### src/rtl/spi_pkg.sv
// Shared types and frame geometry for the serial-link memory target.
package spi_pkg;

  localparam int unsigned WR_FRAME_BITS = 17;
  localparam int unsigned RD_FRAME_BITS = 9;
  localparam int unsigned ADDR_W        = 8;
  localparam int unsigned DATA_W        = 8;
  localparam int unsigned CNT_W         = 5;
  localparam int unsigned STAT_W        = 16;

  typedef enum logic [2:0] {
    StIdle,
    StSetup,
    StShiftIn,
    StCommitWr,
    StTurnaround,
    StShiftOut
  } spi_tgt_state_t;

  // Saturating increment used by the optional statistics counters.
  function automatic logic [STAT_W-1:0] sat_inc(input logic [STAT_W-1:0] v, input logic en);
    return (en && (v != '1)) ? v + 16'd1 : v;
  endfunction

endpackage

### src/rtl/spi_tgt_regfile.sv
// DEPTH x 8 register file: synchronous write, combinational read, synchronous clear on reset.
module spi_tgt_regfile
  import spi_pkg::*;
#(
  parameter int unsigned DEPTH = 32,
  localparam int unsigned IDX_W = $clog2(DEPTH)
) (
  input  logic              clk,
  input  logic              rst_n,
  input  logic              we,
  input  logic [IDX_W-1:0]  waddr,
  input  logic [DATA_W-1:0] wdata,
  input  logic [IDX_W-1:0]  raddr,
  output logic [DATA_W-1:0] rdata
);

  logic [DATA_W-1:0] mem_q [DEPTH];

  always_ff @(posedge clk) begin
    if (!rst_n) begin
      for (int unsigned i = 0; i < DEPTH; i++) begin
        mem_q[i] <= '0;
      end
    end else if (we) begin
      mem_q[waddr] <= wdata;
    end
  end

  assign rdata = mem_q[raddr];

endmodule

### src/rtl/spi_memory_target.sv
// Peripheral end of the clk-synchronous serial link with a DEPTH x 8 register file.
// Optional statistics counters (wr_cnt/rd_cnt/err_cnt) are built when SPI_TGT_STATS_EN is defined.
module spi_memory_target
  import spi_pkg::*;
#(
  parameter int unsigned DEPTH      = 32,
  parameter int unsigned TURNAROUND = 1
) (
  input  logic              clk,
  input  logic              rst_n,
  input  logic              cs_n,
  input  logic              mosi,
  output logic              miso,
  output logic              ready,
  output logic              op_done,
  output logic              frame_err,
  output logic              addr_err
`ifdef SPI_TGT_STATS_EN
  ,
  output logic [STAT_W-1:0] wr_cnt,
  output logic [STAT_W-1:0] rd_cnt,
  output logic [STAT_W-1:0] err_cnt
`endif
);

  localparam int unsigned IDX_W = $clog2(DEPTH);
  localparam int unsigned TA_W  = (TURNAROUND > 1) ? $clog2(TURNAROUND) : 1;

  spi_tgt_state_t           state_q, state_d;
  logic [CNT_W-1:0]         bit_cnt_q, bit_cnt_d;
  logic [WR_FRAME_BITS-1:0] frame_q, frame_d;
  logic [TA_W-1:0]          ta_cnt_q, ta_cnt_d;
  logic [3:0]               out_cnt_q, out_cnt_d;
  logic [DATA_W-1:0]        rd_byte_q, rd_byte_d;
  logic                     miso_q, miso_d;
  logic                     ready_q, ready_d;
  logic                     op_done_q, op_done_d;
  logic                     frame_err_q, frame_err_d;
  logic                     addr_err_q, addr_err_d;

  logic                     wr_flag;
  logic [ADDR_W-1:0]        frm_addr;
  logic [DATA_W-1:0]        frm_data;
  logic                     addr_ok;
  logic                     rf_we;
  logic [DATA_W-1:0]        rf_rdata;

  assign wr_flag  = frame_q[0];
  assign frm_addr = frame_q[ADDR_W:1];
  assign frm_data = frame_q[ADDR_W+DATA_W:ADDR_W+1];
  assign addr_ok  = 32'(frm_addr) < DEPTH;

  spi_tgt_regfile #(
    .DEPTH(DEPTH)
  ) u_regfile (
    .clk  (clk),
    .rst_n(rst_n),
    .we   (rf_we),
    .waddr(frm_addr[IDX_W-1:0]),
    .wdata(frm_data),
    .raddr(frm_addr[IDX_W-1:0]),
    .rdata(rf_rdata)
  );

  always_comb begin
    state_d     = state_q;
    bit_cnt_d   = bit_cnt_q;
    frame_d     = frame_q;
    ta_cnt_d    = ta_cnt_q;
    out_cnt_d   = out_cnt_q;
    rd_byte_d   = rd_byte_q;
    miso_d      = 1'b0;
    ready_d     = 1'b0;
    op_done_d   = 1'b0;
    frame_err_d = 1'b0;
    addr_err_d  = 1'b0;
    rf_we       = 1'b0;

    case (state_q)
      StIdle: begin
        bit_cnt_d = '0;
        frame_d   = '0;
        // This edge is the discarded setup edge of the frame.
        if (!cs_n) state_d = StSetup;
      end

      StSetup, StShiftIn: begin
        if (!cs_n) begin
          if (bit_cnt_q < CNT_W'(WR_FRAME_BITS)) begin
            frame_d[bit_cnt_q] = mosi;
            bit_cnt_d          = bit_cnt_q + 1'b1;
          end
          state_d = StShiftIn;
        end else if (wr_flag && (bit_cnt_q == CNT_W'(WR_FRAME_BITS))) begin
          state_d = StCommitWr;
        end else if (!wr_flag && (bit_cnt_q == CNT_W'(RD_FRAME_BITS))) begin
          state_d  = StTurnaround;
          ta_cnt_d = '0;
        end else begin
          frame_err_d = 1'b1;
          state_d     = StIdle;
        end
      end

      StCommitWr: begin
        rf_we      = addr_ok;
        op_done_d  = 1'b1;
        addr_err_d = !addr_ok;
        state_d    = StIdle;
      end

      StTurnaround: begin
        if (ta_cnt_q == TA_W'(TURNAROUND - 1)) begin
          ready_d    = 1'b1;
          addr_err_d = !addr_ok;
          rd_byte_d  = addr_ok ? rf_rdata : '0;
          miso_d     = rd_byte_d[0];
          out_cnt_d  = '0;
          state_d    = StShiftOut;
        end else begin
          ta_cnt_d = ta_cnt_q + 1'b1;
        end
      end

      StShiftOut: begin
        // b0 is held for two cycles (ready cycle and the one after), then b1..b7.
        if (out_cnt_q == 4'd8) begin
          state_d = StIdle;
        end else begin
          miso_d    = rd_byte_q[out_cnt_q[2:0]];
          out_cnt_d = out_cnt_q + 1'b1;
        end
      end

      default: state_d = StIdle;
    endcase
  end

  always_ff @(posedge clk) begin
    if (!rst_n) begin
      state_q     <= StIdle;
      bit_cnt_q   <= '0;
      frame_q     <= '0;
      ta_cnt_q    <= '0;
      out_cnt_q   <= '0;
      rd_byte_q   <= '0;
      miso_q      <= 1'b0;
      ready_q     <= 1'b0;
      op_done_q   <= 1'b0;
      frame_err_q <= 1'b0;
      addr_err_q  <= 1'b0;
    end else begin
      state_q     <= state_d;
      bit_cnt_q   <= bit_cnt_d;
      frame_q     <= frame_d;
      ta_cnt_q    <= ta_cnt_d;
      out_cnt_q   <= out_cnt_d;
      rd_byte_q   <= rd_byte_d;
      miso_q      <= miso_d;
      ready_q     <= ready_d;
      op_done_q   <= op_done_d;
      frame_err_q <= frame_err_d;
      addr_err_q  <= addr_err_d;
    end
  end

  assign miso      = miso_q;
  assign ready     = ready_q;
  assign op_done   = op_done_q;
  assign frame_err = frame_err_q;
  assign addr_err  = addr_err_q;

`ifdef SPI_TGT_STATS_EN
  logic [STAT_W-1:0] wr_cnt_q, rd_cnt_q, err_cnt_q;

  always_ff @(posedge clk) begin
    if (!rst_n) begin
      wr_cnt_q  <= '0;
      rd_cnt_q  <= '0;
      err_cnt_q <= '0;
    end else begin
      wr_cnt_q  <= sat_inc(wr_cnt_q, op_done_d && !addr_err_d);
      rd_cnt_q  <= sat_inc(rd_cnt_q, ready_d && !addr_err_d);
      err_cnt_q <= sat_inc(err_cnt_q, frame_err_d || addr_err_d);
    end
  end

  assign wr_cnt  = wr_cnt_q;
  assign rd_cnt  = rd_cnt_q;
  assign err_cnt = err_cnt_q;
`endif

endmodule

### config.mk
export PLATFORM = ihp-sg13g2
export DESIGN_NAME = spi_memory_target
export DESIGN_NICKNAME = d
export VERILOG_FILES = /design/src/rtl/spi_pkg.sv /design/src/rtl/spi_tgt_regfile.sv /design/src/rtl/spi_memory_target.sv
export SDC_FILE = /design/constraint.sdc
export NUM_CORES = 1
export LEC_CHECK = 0
export BUFFER_PORTS_ARGS = -buffer_cell sg13g2_buf_2
export CAP_MARGIN = 0
export CORE_ASPECT_RATIO = 0.8
export CORE_MARGIN = 24
export CORE_UTILIZATION = 32
export CTS_CLUSTER_DIAMETER = 60
export DETAILED_ROUTE_END_ITERATION = 8
export HOLD_SLACK_MARGIN = 0.15
export PLACE_DENSITY_LB_ADDON = 0.3
export SLEW_MARGIN = 25
export SYNTH_ARGS = -nofsm -noshare
export SYNTH_HDL_FRONTEND = slang
export SYNTH_SLANG_ARGS = --single-unit
### constraint.sdc
create_clock -name clk -period 1.87 [get_ports clk]
set_clock_uncertainty 0.05 [all_clocks]
set_input_delay 0.0935 -clock clk [delete_from_list [all_inputs] [get_ports clk]]
set_output_delay 0.0935 -clock clk [all_outputs]
set_load 0.02 [all_outputs]
After elaboration in Yosys (flattened, before gate mapping)
Memories as Yosys holds them, arrays and structs flattened. A register that Yosys moved wholly into a read port is not among the register bits.
Index checks and enable logic that the tools add are counted.
{"block": "word_totals", "mem_count": 1, "regBits": 43, "ramBits": 256, "elab_cells": 104, "mem_bits_ro": 0, "out_inout_bits": 5, "latchBits": 0, "inputBits": 4}
{"memory": "u_regfile.mem_q", "words": 32, "width": 8, "read_ports": 1, "rd_ports_with_merged_regs": 1, "wr": 32, "line_no": "spi_tgt_regfile.sv:17", "rtl": "logic [DATA_W-1:0] mem_q [DEPTH];"}
{"block": "op_classes", "mux": 45, "bitwise_logic": 4, "n_reduce_logical": 18, "n_lt_le_gt_ge": 5, "n_eq_ne": 17, "div": 0, "shift": 0, "multipliers": 0, "n_addsub": 3}
{"op": "2-to-1 mux 17 bit", "count": 2}
{"op": "one-hot mux 17 bit (2 select lines)", "count": 1}
{"op": "2-to-1 mux 5 bit", "count": 5}
{"op": "2-to-1 mux 1 bit", "count": 18}
{"op": "2-to-1 mux 3 bit", "count": 6}
{"op": "inequality test 2 bit, second input constant", "count": 9}
{"op": "bitwise mux 17 bit", "count": 1}
{"op": "2-to-1 mux 8 bit", "count": 2}
{"op": "one-hot mux 3 bit (4 select lines)", "count": 1}
{"op": "one-hot mux 5 bit (2 select lines)", "count": 1}
{"op": "AND reduction 3 bit", "count": 3}
{"op": "less-than comparator 8 x 6 -> 1 bit, second input constant", "count": 1}
{"op": "2-to-1 mux 4 bit", "count": 2}
{"op": "one-hot mux 4 bit (2 select lines)", "count": 1}
{"op": "OR reduction 8 bit", "count": 1}
{"op": "equality test 3 x 2 -> 1 bit, second input constant", "count": 2}
{"op": "equality test 3 bit, second input constant", "count": 2}
{"op": "less-than comparator 5 x 6 -> 1 bit, second input constant", "count": 1}
{"op": "one-hot mux 1 bit (2 select lines)", "count": 3}
{"op": "nonzero test 2 bit", "count": 3}
{"op": "adder 5 x 1 -> 5 bit, second input constant", "count": 1}
{"op": "demux 1 bit (select 5 bit)", "count": 1}
{"op": "equality test 5 x 4 -> 1 bit, second input constant", "count": 1}
{"op": "equality test 5 bit, second input constant", "count": 1}
{"op": "16 further kinds", "count": 23}

Depth between registers and ports, before layout
Gate-level depths: netlist of run 1.
{"block": "depth", "depth_word": 10, "depth_mapped": 9, "depth_no_buf": 5}

Cells and area by module
From an unflattened synthesis of run 1, not the netlist that was laid out.
{"block": "hier_totals", "cells_unflattened": 1658, "area_unflattened_um2": 28182.2}
{"module": "spi_tgt_regfile", "area_per_inst_um2": 23804.3, "seq_area_each_um2": 12541.1, "cells_each": 1375, "instances": 1}
{"module": "spi_memory_target", "area_per_inst_um2": 4377.9, "seq_area_each_um2": 2057.5, "cells_each": 283, "instances": 1}

Least setup slack after synthesis of run 1
No wires, ideal clock.
{"block": "synth_path", "path_type": "register to register", "from": "register (tool-made name)", "to": "register rd_byte_q[3]", "arrival_time_ps": 1282, "slack_ps": 418, "synth_period_minus_slack_ps": 1452, "stages_incl_launch_ff": 7, "cell_sequence": "dfrbpq_1 > buf_1 > buf_1 > mux4_1 > mux4_1 > a22oi_1 > nand2_1"}
{"element": "end signal, assigned", "line_no": "spi_memory_target.sv:158", "rtl": "rd_byte_q <= rd_byte_d;"}
{"element": "end, declared", "line_no": "spi_memory_target.sv:34", "rtl": "logic [DATA_W-1:0] rd_byte_q, rd_byte_d;"}

==> results.md, run 1 <==
- The flow ran to the end, and the final reports show no timing, DRC or antenna violations.
- Counting the fill cells in the layout gives 5,395.
- The largest single stage delay on the critical path is ~0.35 ns.
- The total iterations of the first detailed-routing run is 4.
- By area the synthesized netlist is led by sg13g2_dfrbpq_1 (52%), sg13g2_mux2_1 (15%), sg13g2_mux4_1 (10%), sg13g2_and2_1 (7.4%), sg13g2_nand2_1 (2.7%).
- The initial antenna violation count is 0.
- In this run the vertical extent of the chip is around 320 um.
- The analysis attributes to cell leakage a power of 3620 nW.
- The final number of max-transition violations is 0.
- In this run the core area contains 70 standard-cell rows.
- The worst register-to-register path ends at state_q[2]$_SDFFE_PN0P_.
- The worst setup path is launched from an input pin.
- The number of max-fanout violations in the final report was 0.
- The detail route stage leaves a number of antenna-violating nets equal to 0.
- The post-detailed-route via-to-cell ratio is 5.82.
- The synthesized flop and latch total is slightly above 300.
- The class of the worst hold path is reg2reg.
- The number of failing hold endpoints at the final stage was 0.
- The detailed placement HPWL is 39.8 mm.
- STA classifies the critical path endpoint as a register.
- The number of DRC violations after detailed-routing iteration 0 is ~620.
- Summed over all layers, the routed wires come to about 54 mm.
- The worst hold endpoint is rd_byte_q[4]$_SDFFE_PN0P_.
- Timing analysis after detailed placement gives a worst setup slack of slightly above 0.2 ns.
- Setup repair after global routing left no endpoint under its margin.
- Post-CTS repair changed the size of 0 cells.
- The transition time at the pin with the least slew margin is approximately 0.56 ns.
- The TritonCTS clock tree is done.
- The slack of the worst reg-to-reg path is 0.15 ns.
- Static timing analysis puts the maximum clock frequency at 570 MHz.
- The final routed DRC violation total is 0.
- The routed design could run at a clock period as short as approximately 1.8 ns.
- The clock insertion delay at the later pin of the skew report is 0.27 ns.
- The data arrival time of the critical path is approximately 1.9 ns.
- The most instantiated flip-flop cell in the synthesis netlist is sg13g2_dfrbpq_1.
- The boundary pin count is 9.
- The maximum number of pins on one net before global-route repair is 9.
- The top cell type by area accounts for roughly half of the synthesized area.
- The signal on the critical path passes through dlygate4sd3_1 -> buf_2 -> buf_1 -> buf_1 -> buf_1 -> buf_1 -> buf_1 -> and2_1 -> mux2_1.
- The post-route setup TNS is 0 ns.
- For this configuration, the core starts out at a cell density of between 30% and 40%.
- From synthesis to final layout, the design area changed by 17.0%.
- The synthesized area is 28,600 um^2.
- 0 antenna diodes ended up in the layout.
- The total power divided by cell area is between 400 and 500 nW/um^2.
- The count of endpoints failing setup in the final report is 0.
- The startpoint identified for the worst register-to-register timing path is bit_cnt_q[0]$_SDFFE_PN0P_.
- The worst slack on hold paths is between 0.2 and 0.25 ns.
- In this run the most critical hold path is launched from rd_byte_q[4]$_SDFFE_PN0P_.
- The number of global-route vias before repair is around 11,000.
- After synthesis, the mean cell area works out to 21.1 um^2.
- The critical path start-end classification is in2reg.
- The maximum fanout count along the critical path is 8.
- The sum of overflow across all layers after global routing is 0.
- After detailed placement, the design holds a cell count of between 1,500 and 2,000.
- Global routing used approximately 5.9% of the available tracks across all layers.
- The cell accounting for the most synthesized area is sg13g2_dfrbpq_1.
- In the finished design, the share of the clock period the worst path needs comes to approximately 94%.
- The total power is roughly 15 mW.
- The final route contains 10,300 vias.
- The count of synthesis-stage warnings from yosys is 1.
- In the final layout, the share of cells above drive strength 1 is about 6.6%.
- The cell with the largest stage delay on the worst path is sg13g2_dlygate4sd3_1.
- Across all setup checks in the final design, the least slack found is 0.114 ns.
- The fraction of the yosys area taken by sequential cells is between 50% and 60%.
- The maximum clock insertion buffer count is 3.
- The number of instances in the synthesized netlist is roughly 1,400.
- Leaving out fill and tap cells, the most frequent cells in the layout are sg13g2_dfrbpq_1 (303), sg13g2_tiehi (303), sg13g2_mux2_1 (242).
- The clock root buffer master is sg13g2_buf_16.
- The most critical setup path has its startpoint at rst_n.
- IR analysis of the VDD net gives a maximum drop of around 0.0066 V.
- The design received a total of 0 well taps at floorplan.
- The required arrival time at the worst endpoint is just under 2 ns.
- In this run the tightest slew margin relative to its limit is about 78%.
- Dividing the detail-routed wire length by the instance count gives a little over 30 um.
- The wire length of the first global-routing pass is approximately 83 mm.
- During placement, the flow inserted port buffers numbering 8.
- The die covers approximately 120,000 um^2.
- The number of cells on the worst hold path is 2.
- The worst reg2reg path depth is 7.
- The clock tree synthesis step divided the H-tree into 3 levels.
- The non-filler instance count after layout is between 1,500 and 2,000.
- The clock sink count is between 300 and 400.
- After clock tree synthesis, the clock-pin slew on the worst setup and hold paths is ~0.02 ns.
- The tool flagged a number of max-cap violations equal to 0.
- The net total in the final layout is 1,760.
- Measured along the x axis, the die boundary spans about 380 um.
- The distinct cell type count of the synthesized netlist is 32.
- The number of clock buffers added by TritonCTS is between 40 and 50.
- The routability congestion estimate from global placement is around 0.46.
- The most frequent cell on the critical path is sg13g2_buf_1.
- After floorplanning, the core was sized to cover ~90,000 um^2.
==> cell usage after synthesis, drive strengths merged, types with 7 or more instances <==
master / count
a21o: 7
a21oi: 28
a22oi: 9
and2: 233
buf: 144
dfrbpq: 303
inv: 18
mux2: 242
mux4: 76
nand2: 107
nand2b: 13
nand3: 13
nor2: 38
nor2b: 11
nor3: 22
o21ai: 56
==> flip-flops by register name (all words and copies together) (netlist names), named ones only <==
register,flops
out_cnt_q,4
addr_err,1
op_done,1
ready,1
bit_cnt_q,5
state_q,3
u_regfile.mem_q,256
miso,1
frame_q,17
rd_byte_q,8
frame_err,1
==> routing by layer <==
layer   vias to the layer above  GRT usage [%]  routed length (um)
Metal5                        -              0                   0
Metal4                        0         0.0106                 627
Metal3                       79           10.8               27300
Metal2                     4679           13.0               26500
Metal1                     5502              -                   -
==> worst max-delay path by stage <==
stage / cells after the start / slack [ns] / endpoint
detailed placement: 6 / 0.20 / u_regfile.mem_q[20][3]$_SDFFCE_PN0P_
floorplan: 6 / 0.42 / rd_byte_q[3]$_SDFFE_PN0P_
global placement: 8 / 0.23 / u_regfile.mem_q[20][7]$_SDFFCE_PN0P_
global route: 7 / 0.01 / state_q[2]$_SDFFE_PN0P_
finish: 9 / 0.11 / u_regfile.mem_q[20][6]$_SDFFCE_PN0P_
CTS: 9 / 0.17 / u_regfile.mem_q[20][7]$_SDFFCE_PN0P_
==> cell families (layout without fill, tap and decap cells) <==
group | after synthesis | count (layout) | share of synthesized area, %
simple gates | 465 | 465 | 14.2
flops | 303 | 303 | 51.9
xor+xnor | 1 | 1 | 0.0508
other cells | 1 | 303 | 0.0254
mux | 318 | 318 | 25.5
compound gates | 103 | 103 | 3.47
buf+inv | 162 | 270 | 4.86
==> timing repair <==
action / CTS / global route
hold buffers: 4 / 0
hold endpoints to repair: 20 / 0
setup buffers: 0 / 0
==> area by class of cell <==
class / count / area, um^2 / area share (%)
flip-flops and latches: 303 / 14800 / 44.4
multi-input cells: 887 / 12400 / 36.9
clock buffers: 49 / 2220 / 6.64
tie cells: 303 / 2200 / 6.57
repair buffers: 194 / 1690 / 5.04
inverters: 18 / 98.0 / 0.293
clock inverters: 9 / 63.5 / 0.190
==> critical path: cells and delay by family <==
kind / cells / cell delay, ns
buffers and inverters: 7 / 1.56
and+or+nand+nor: 1 / 0.12
muxes: 1 / 0.09
==> per-stage QoR <==
step           area, um^2  util (%)
2_1_floorplan       30800         -
3_3_place_gp        31100      35.2
3_5_place_dp        31100      35.2
4_1_cts             33500      37.9
5_1_grt             33500      37.9
6_report            33500      37.9
==> power breakdown <==
group / internal [mW] / switching, mW
clock: 3.84 / 2.01
combinational: 0.0584 / 0.186
sequential: 8.79 / 0.00363
total: 12.7 / 2.20
(Power assumes the default switching activity.)
==> inputs of run 2 (changes only) <==
==> constraint.sdc (replaced) <==
create_clock -name clk -period 1.51 [get_ports clk]
set_clock_uncertainty 0.05 [all_clocks]
set_input_delay 0.0755 -clock clk [delete_from_list [all_inputs] [get_ports clk]]
set_output_delay 0.0755 -clock clk [all_outputs]
set_load 0.02 [all_outputs]
==> results.md, run 2 (synthesis results as in run 1) <==
- The die width was 382 um (unchanged).
- The final cell utilization of the core was 39.0% (+1.1 points).
- The slack of the worst reg-to-reg path came to 0.06 ns (-0.09 ns).
- The fraction of layout cells with a size suffix above 1 is 9.14% (+2.5 points).
- The post-detailed-route via-to-cell ratio is 5.82 (about the same).
- The number of routed nets with antenna violations is 0 (unchanged).
- The worst setup path is captured at a register.
- The maximum clock insertion buffer count is 3 (unchanged).
- The highest ir drop seen on vdd is 0.00614 V (-6.5%).
- The number of flip-flops in the largest register is 256 (unchanged).
- The standard cell area after detailed placement is 31,900 um^2 (+2.5%).
- The count of endpoints failing setup in the final report is 0 (unchanged).
- The number of max-fanout violations in the final report was 0 (unchanged).
- The worst hold path belongs to the class reg2reg.
- The net total in the final layout is 1,792 (+1.8%).
- The transition time at the pin with the least slew margin is 0.311 ns (-0.247 ns).
- The final standard cell area without fillers was 34,500 um^2 (+3.0%).
- The worst slack on hold paths is 0.230 ns (-0.000543 ns).
- The deepest level of the CTS H-tree came to 3 (unchanged).
- The number of placed instances, taps included is 1,725 (+1.4%).
- The routability congestion estimate from global placement came to 0.459 (+0.66%).
- The final number of max-transition violations is 0 (unchanged).
- The normalized max-slew margin is 87.6% (+9.9 points).
- The critical path in this run is classified as reg2reg.
- The final routed DRC violation total is 0 (unchanged).
- The initial antenna violation count is 0 (unchanged).
- The flow ran to the end, and the final reports show no timing, DRC or antenna violations.
- The number of buffers added by the clock tree synthesis step is 48 (-2.0%).
- The required arrival time at the worst endpoint came to 1.61 ns (-0.36 ns).
- The worst setup path is launched from a register.
- The maximum operating frequency is approximately 690 MHz.
- The clock root buffer master is sg13g2_buf_16.
- Leaving out fill and tap cells, the most frequent cell in the layout is sg13g2_tiehi.
- The total iterations of the first detailed-routing run is 4 (unchanged).
- The total power divided by cell area came to 534 nW/um^2 (+20%).
- The clock sink count was 303 (unchanged).
- In the finished design, the share of the clock period the worst path needs comes to between 90% and 100%.
- The aggregate global-route resource usage is 5.96% (+0.031 points).
- The total number of vias came to 10,400 (+1.7%).
- The post-route worst setup slack is 0.0629 ns (-0.0514 ns).
- The number of failing hold endpoints at the final stage was 0 (unchanged).
- The wire length of the first global-routing pass is 83.4 mm (+0.70%).
- The average wire per cell in the routed design is 30.4 um (-1.4%).
- The leakage power total is 3590 nW (-0.76%).
- The total power was 18.4 mW (+24%).
- The core area was 88,400 um^2 (unchanged).
- The placement row count is 70 (unchanged).
- The clock insertion delay at the later pin of the skew report is 0.27 ns (about the same).
- The number of tap cells inserted was 0 (unchanged).
- The die outline height is 315 um (unchanged).
- Leaving out fill and tap cells, the most frequent cells in the layout are sg13g2_tiehi (303), sg13g2_dfrbpq_1 (301), sg13g2_mux2_1 (242).
- The TritonCTS clock tree is done.
- In the final layout, the registers with the most flip-flops are u_regfile.mem_q (256), frame_q (17), rd_byte_q (8).
- The initial standard-cell utilization of the core is 32.3% (unchanged).
- Ranked by flip-flop count, first place goes to u_regfile.mem_q.
- The number of global-route vias before repair is 11,300 (+1.1%).
- The sum of overflow across all layers after global routing came to 0 (unchanged).
- The maximum number of pins on one net before global-route repair is 9 (unchanged).
- The post-route setup TNS came to 0 ns (unchanged).
- The detailed placement HPWL came to 40.2 mm (+0.98%).
- The minimum clock period is 1.45 ns.
- The worst slack at placement came to -0.110 ns (-0.314 ns).
- The maximum fanout count along the critical path is 8 (unchanged).
- The final wirelength was 54.6 mm (+0.36%).
- The data arrival time of the critical path is 1.55 ns (-0.31 ns).
- The clock transition at the registers of the reported paths came to 0.02 ns (about the same).
- The count of antenna diodes in the layout is 0 (unchanged).
- The non-filler instance count after layout was 1,794 (+1.8%).
- The max-cap violation count is 0 (unchanged).
- The number of DRC violations after detailed-routing iteration 0 was 498 (-19%).
- From synthesis to final layout, the design area changed by 20.6%.
- The port buffer count is 8 (unchanged).
- The boundary pin count was 9 (unchanged).
- Setup repair after global routing could not meet its margin everywhere.
- The overall die area is 121,000 um^2 (unchanged).
-- run 2: layout make-up --
type	count	area [um^2]
timing repair buffer	227	2650
inverter	18	99.8
multi-input combinational	887	12400
clock inverter	7	41.7
tie	303	2200
sequential	303	14800
fill	5288	53900
clock buffer	49	2220
-- run 2: repair_timing --
item | 4_1_cts | 5_1_grt
pin swaps | 3 | 4
hold buffers | 3 | 2
gates resized for setup | 0 | 33
endpoints found under the setup margin | 115 | 242
setup buffers | 4 | 5
hold endpoints to repair | 23 | 7
-- run 2: critical path, stage by stage (launching register included) --
cell and delay [ns]:
sg13g2_dfrbpq_1 0.17, sg13g2_or3_1 0.21, sg13g2_nor4_2 0.11, sg13g2_buf_2 0.14, sg13g2_nand3_1 0.10, sg13g2_buf_2 0.12
sg13g2_nor3_2 0.12, sg13g2_buf_8 0.13, sg13g2_mux2_1 0.16
-- run 2: final timing paths --
path	from	to	cells after the start
hold / removal	rd_byte_q[3]$_SDFFE_PN0P_	rd_byte_q[3]$_SDFFE_PN0P_	2
setup / recovery	frame_q[7]$_SDFFE_PN0P_	u_regfile.mem_q[12][7]$_SDFFCE_PN0P_	8
setup reg to reg	frame_q[7]$_SDFFE_PN0P_	u_regfile.mem_q[12][7]$_SDFFCE_PN0P_	8
hold reg to reg	rd_byte_q[3]$_SDFFE_PN0P_	rd_byte_q[3]$_SDFFE_PN0P_	2
-- run 2: metal layers --
metal | GRT usage [%] | vias to the layer above | wire length, um
Metal5 | 0 | - | 3
Metal4 | 0 | 2 | 561
Metal3 | 11.0 | 99 | 27600
Metal2 | 12.9 | 4766 | 26400
Metal1 | - | 5566 | -
-- run 2: where the power goes --
| group | internal, mW | switching, mW |
|---|---|---|
| sequential | 10.9 | 0.00518 |
| clock | 4.74 | 2.48 |
| combinational | 0.0839 | 0.229 |
| total | 15.7 | 2.72 |
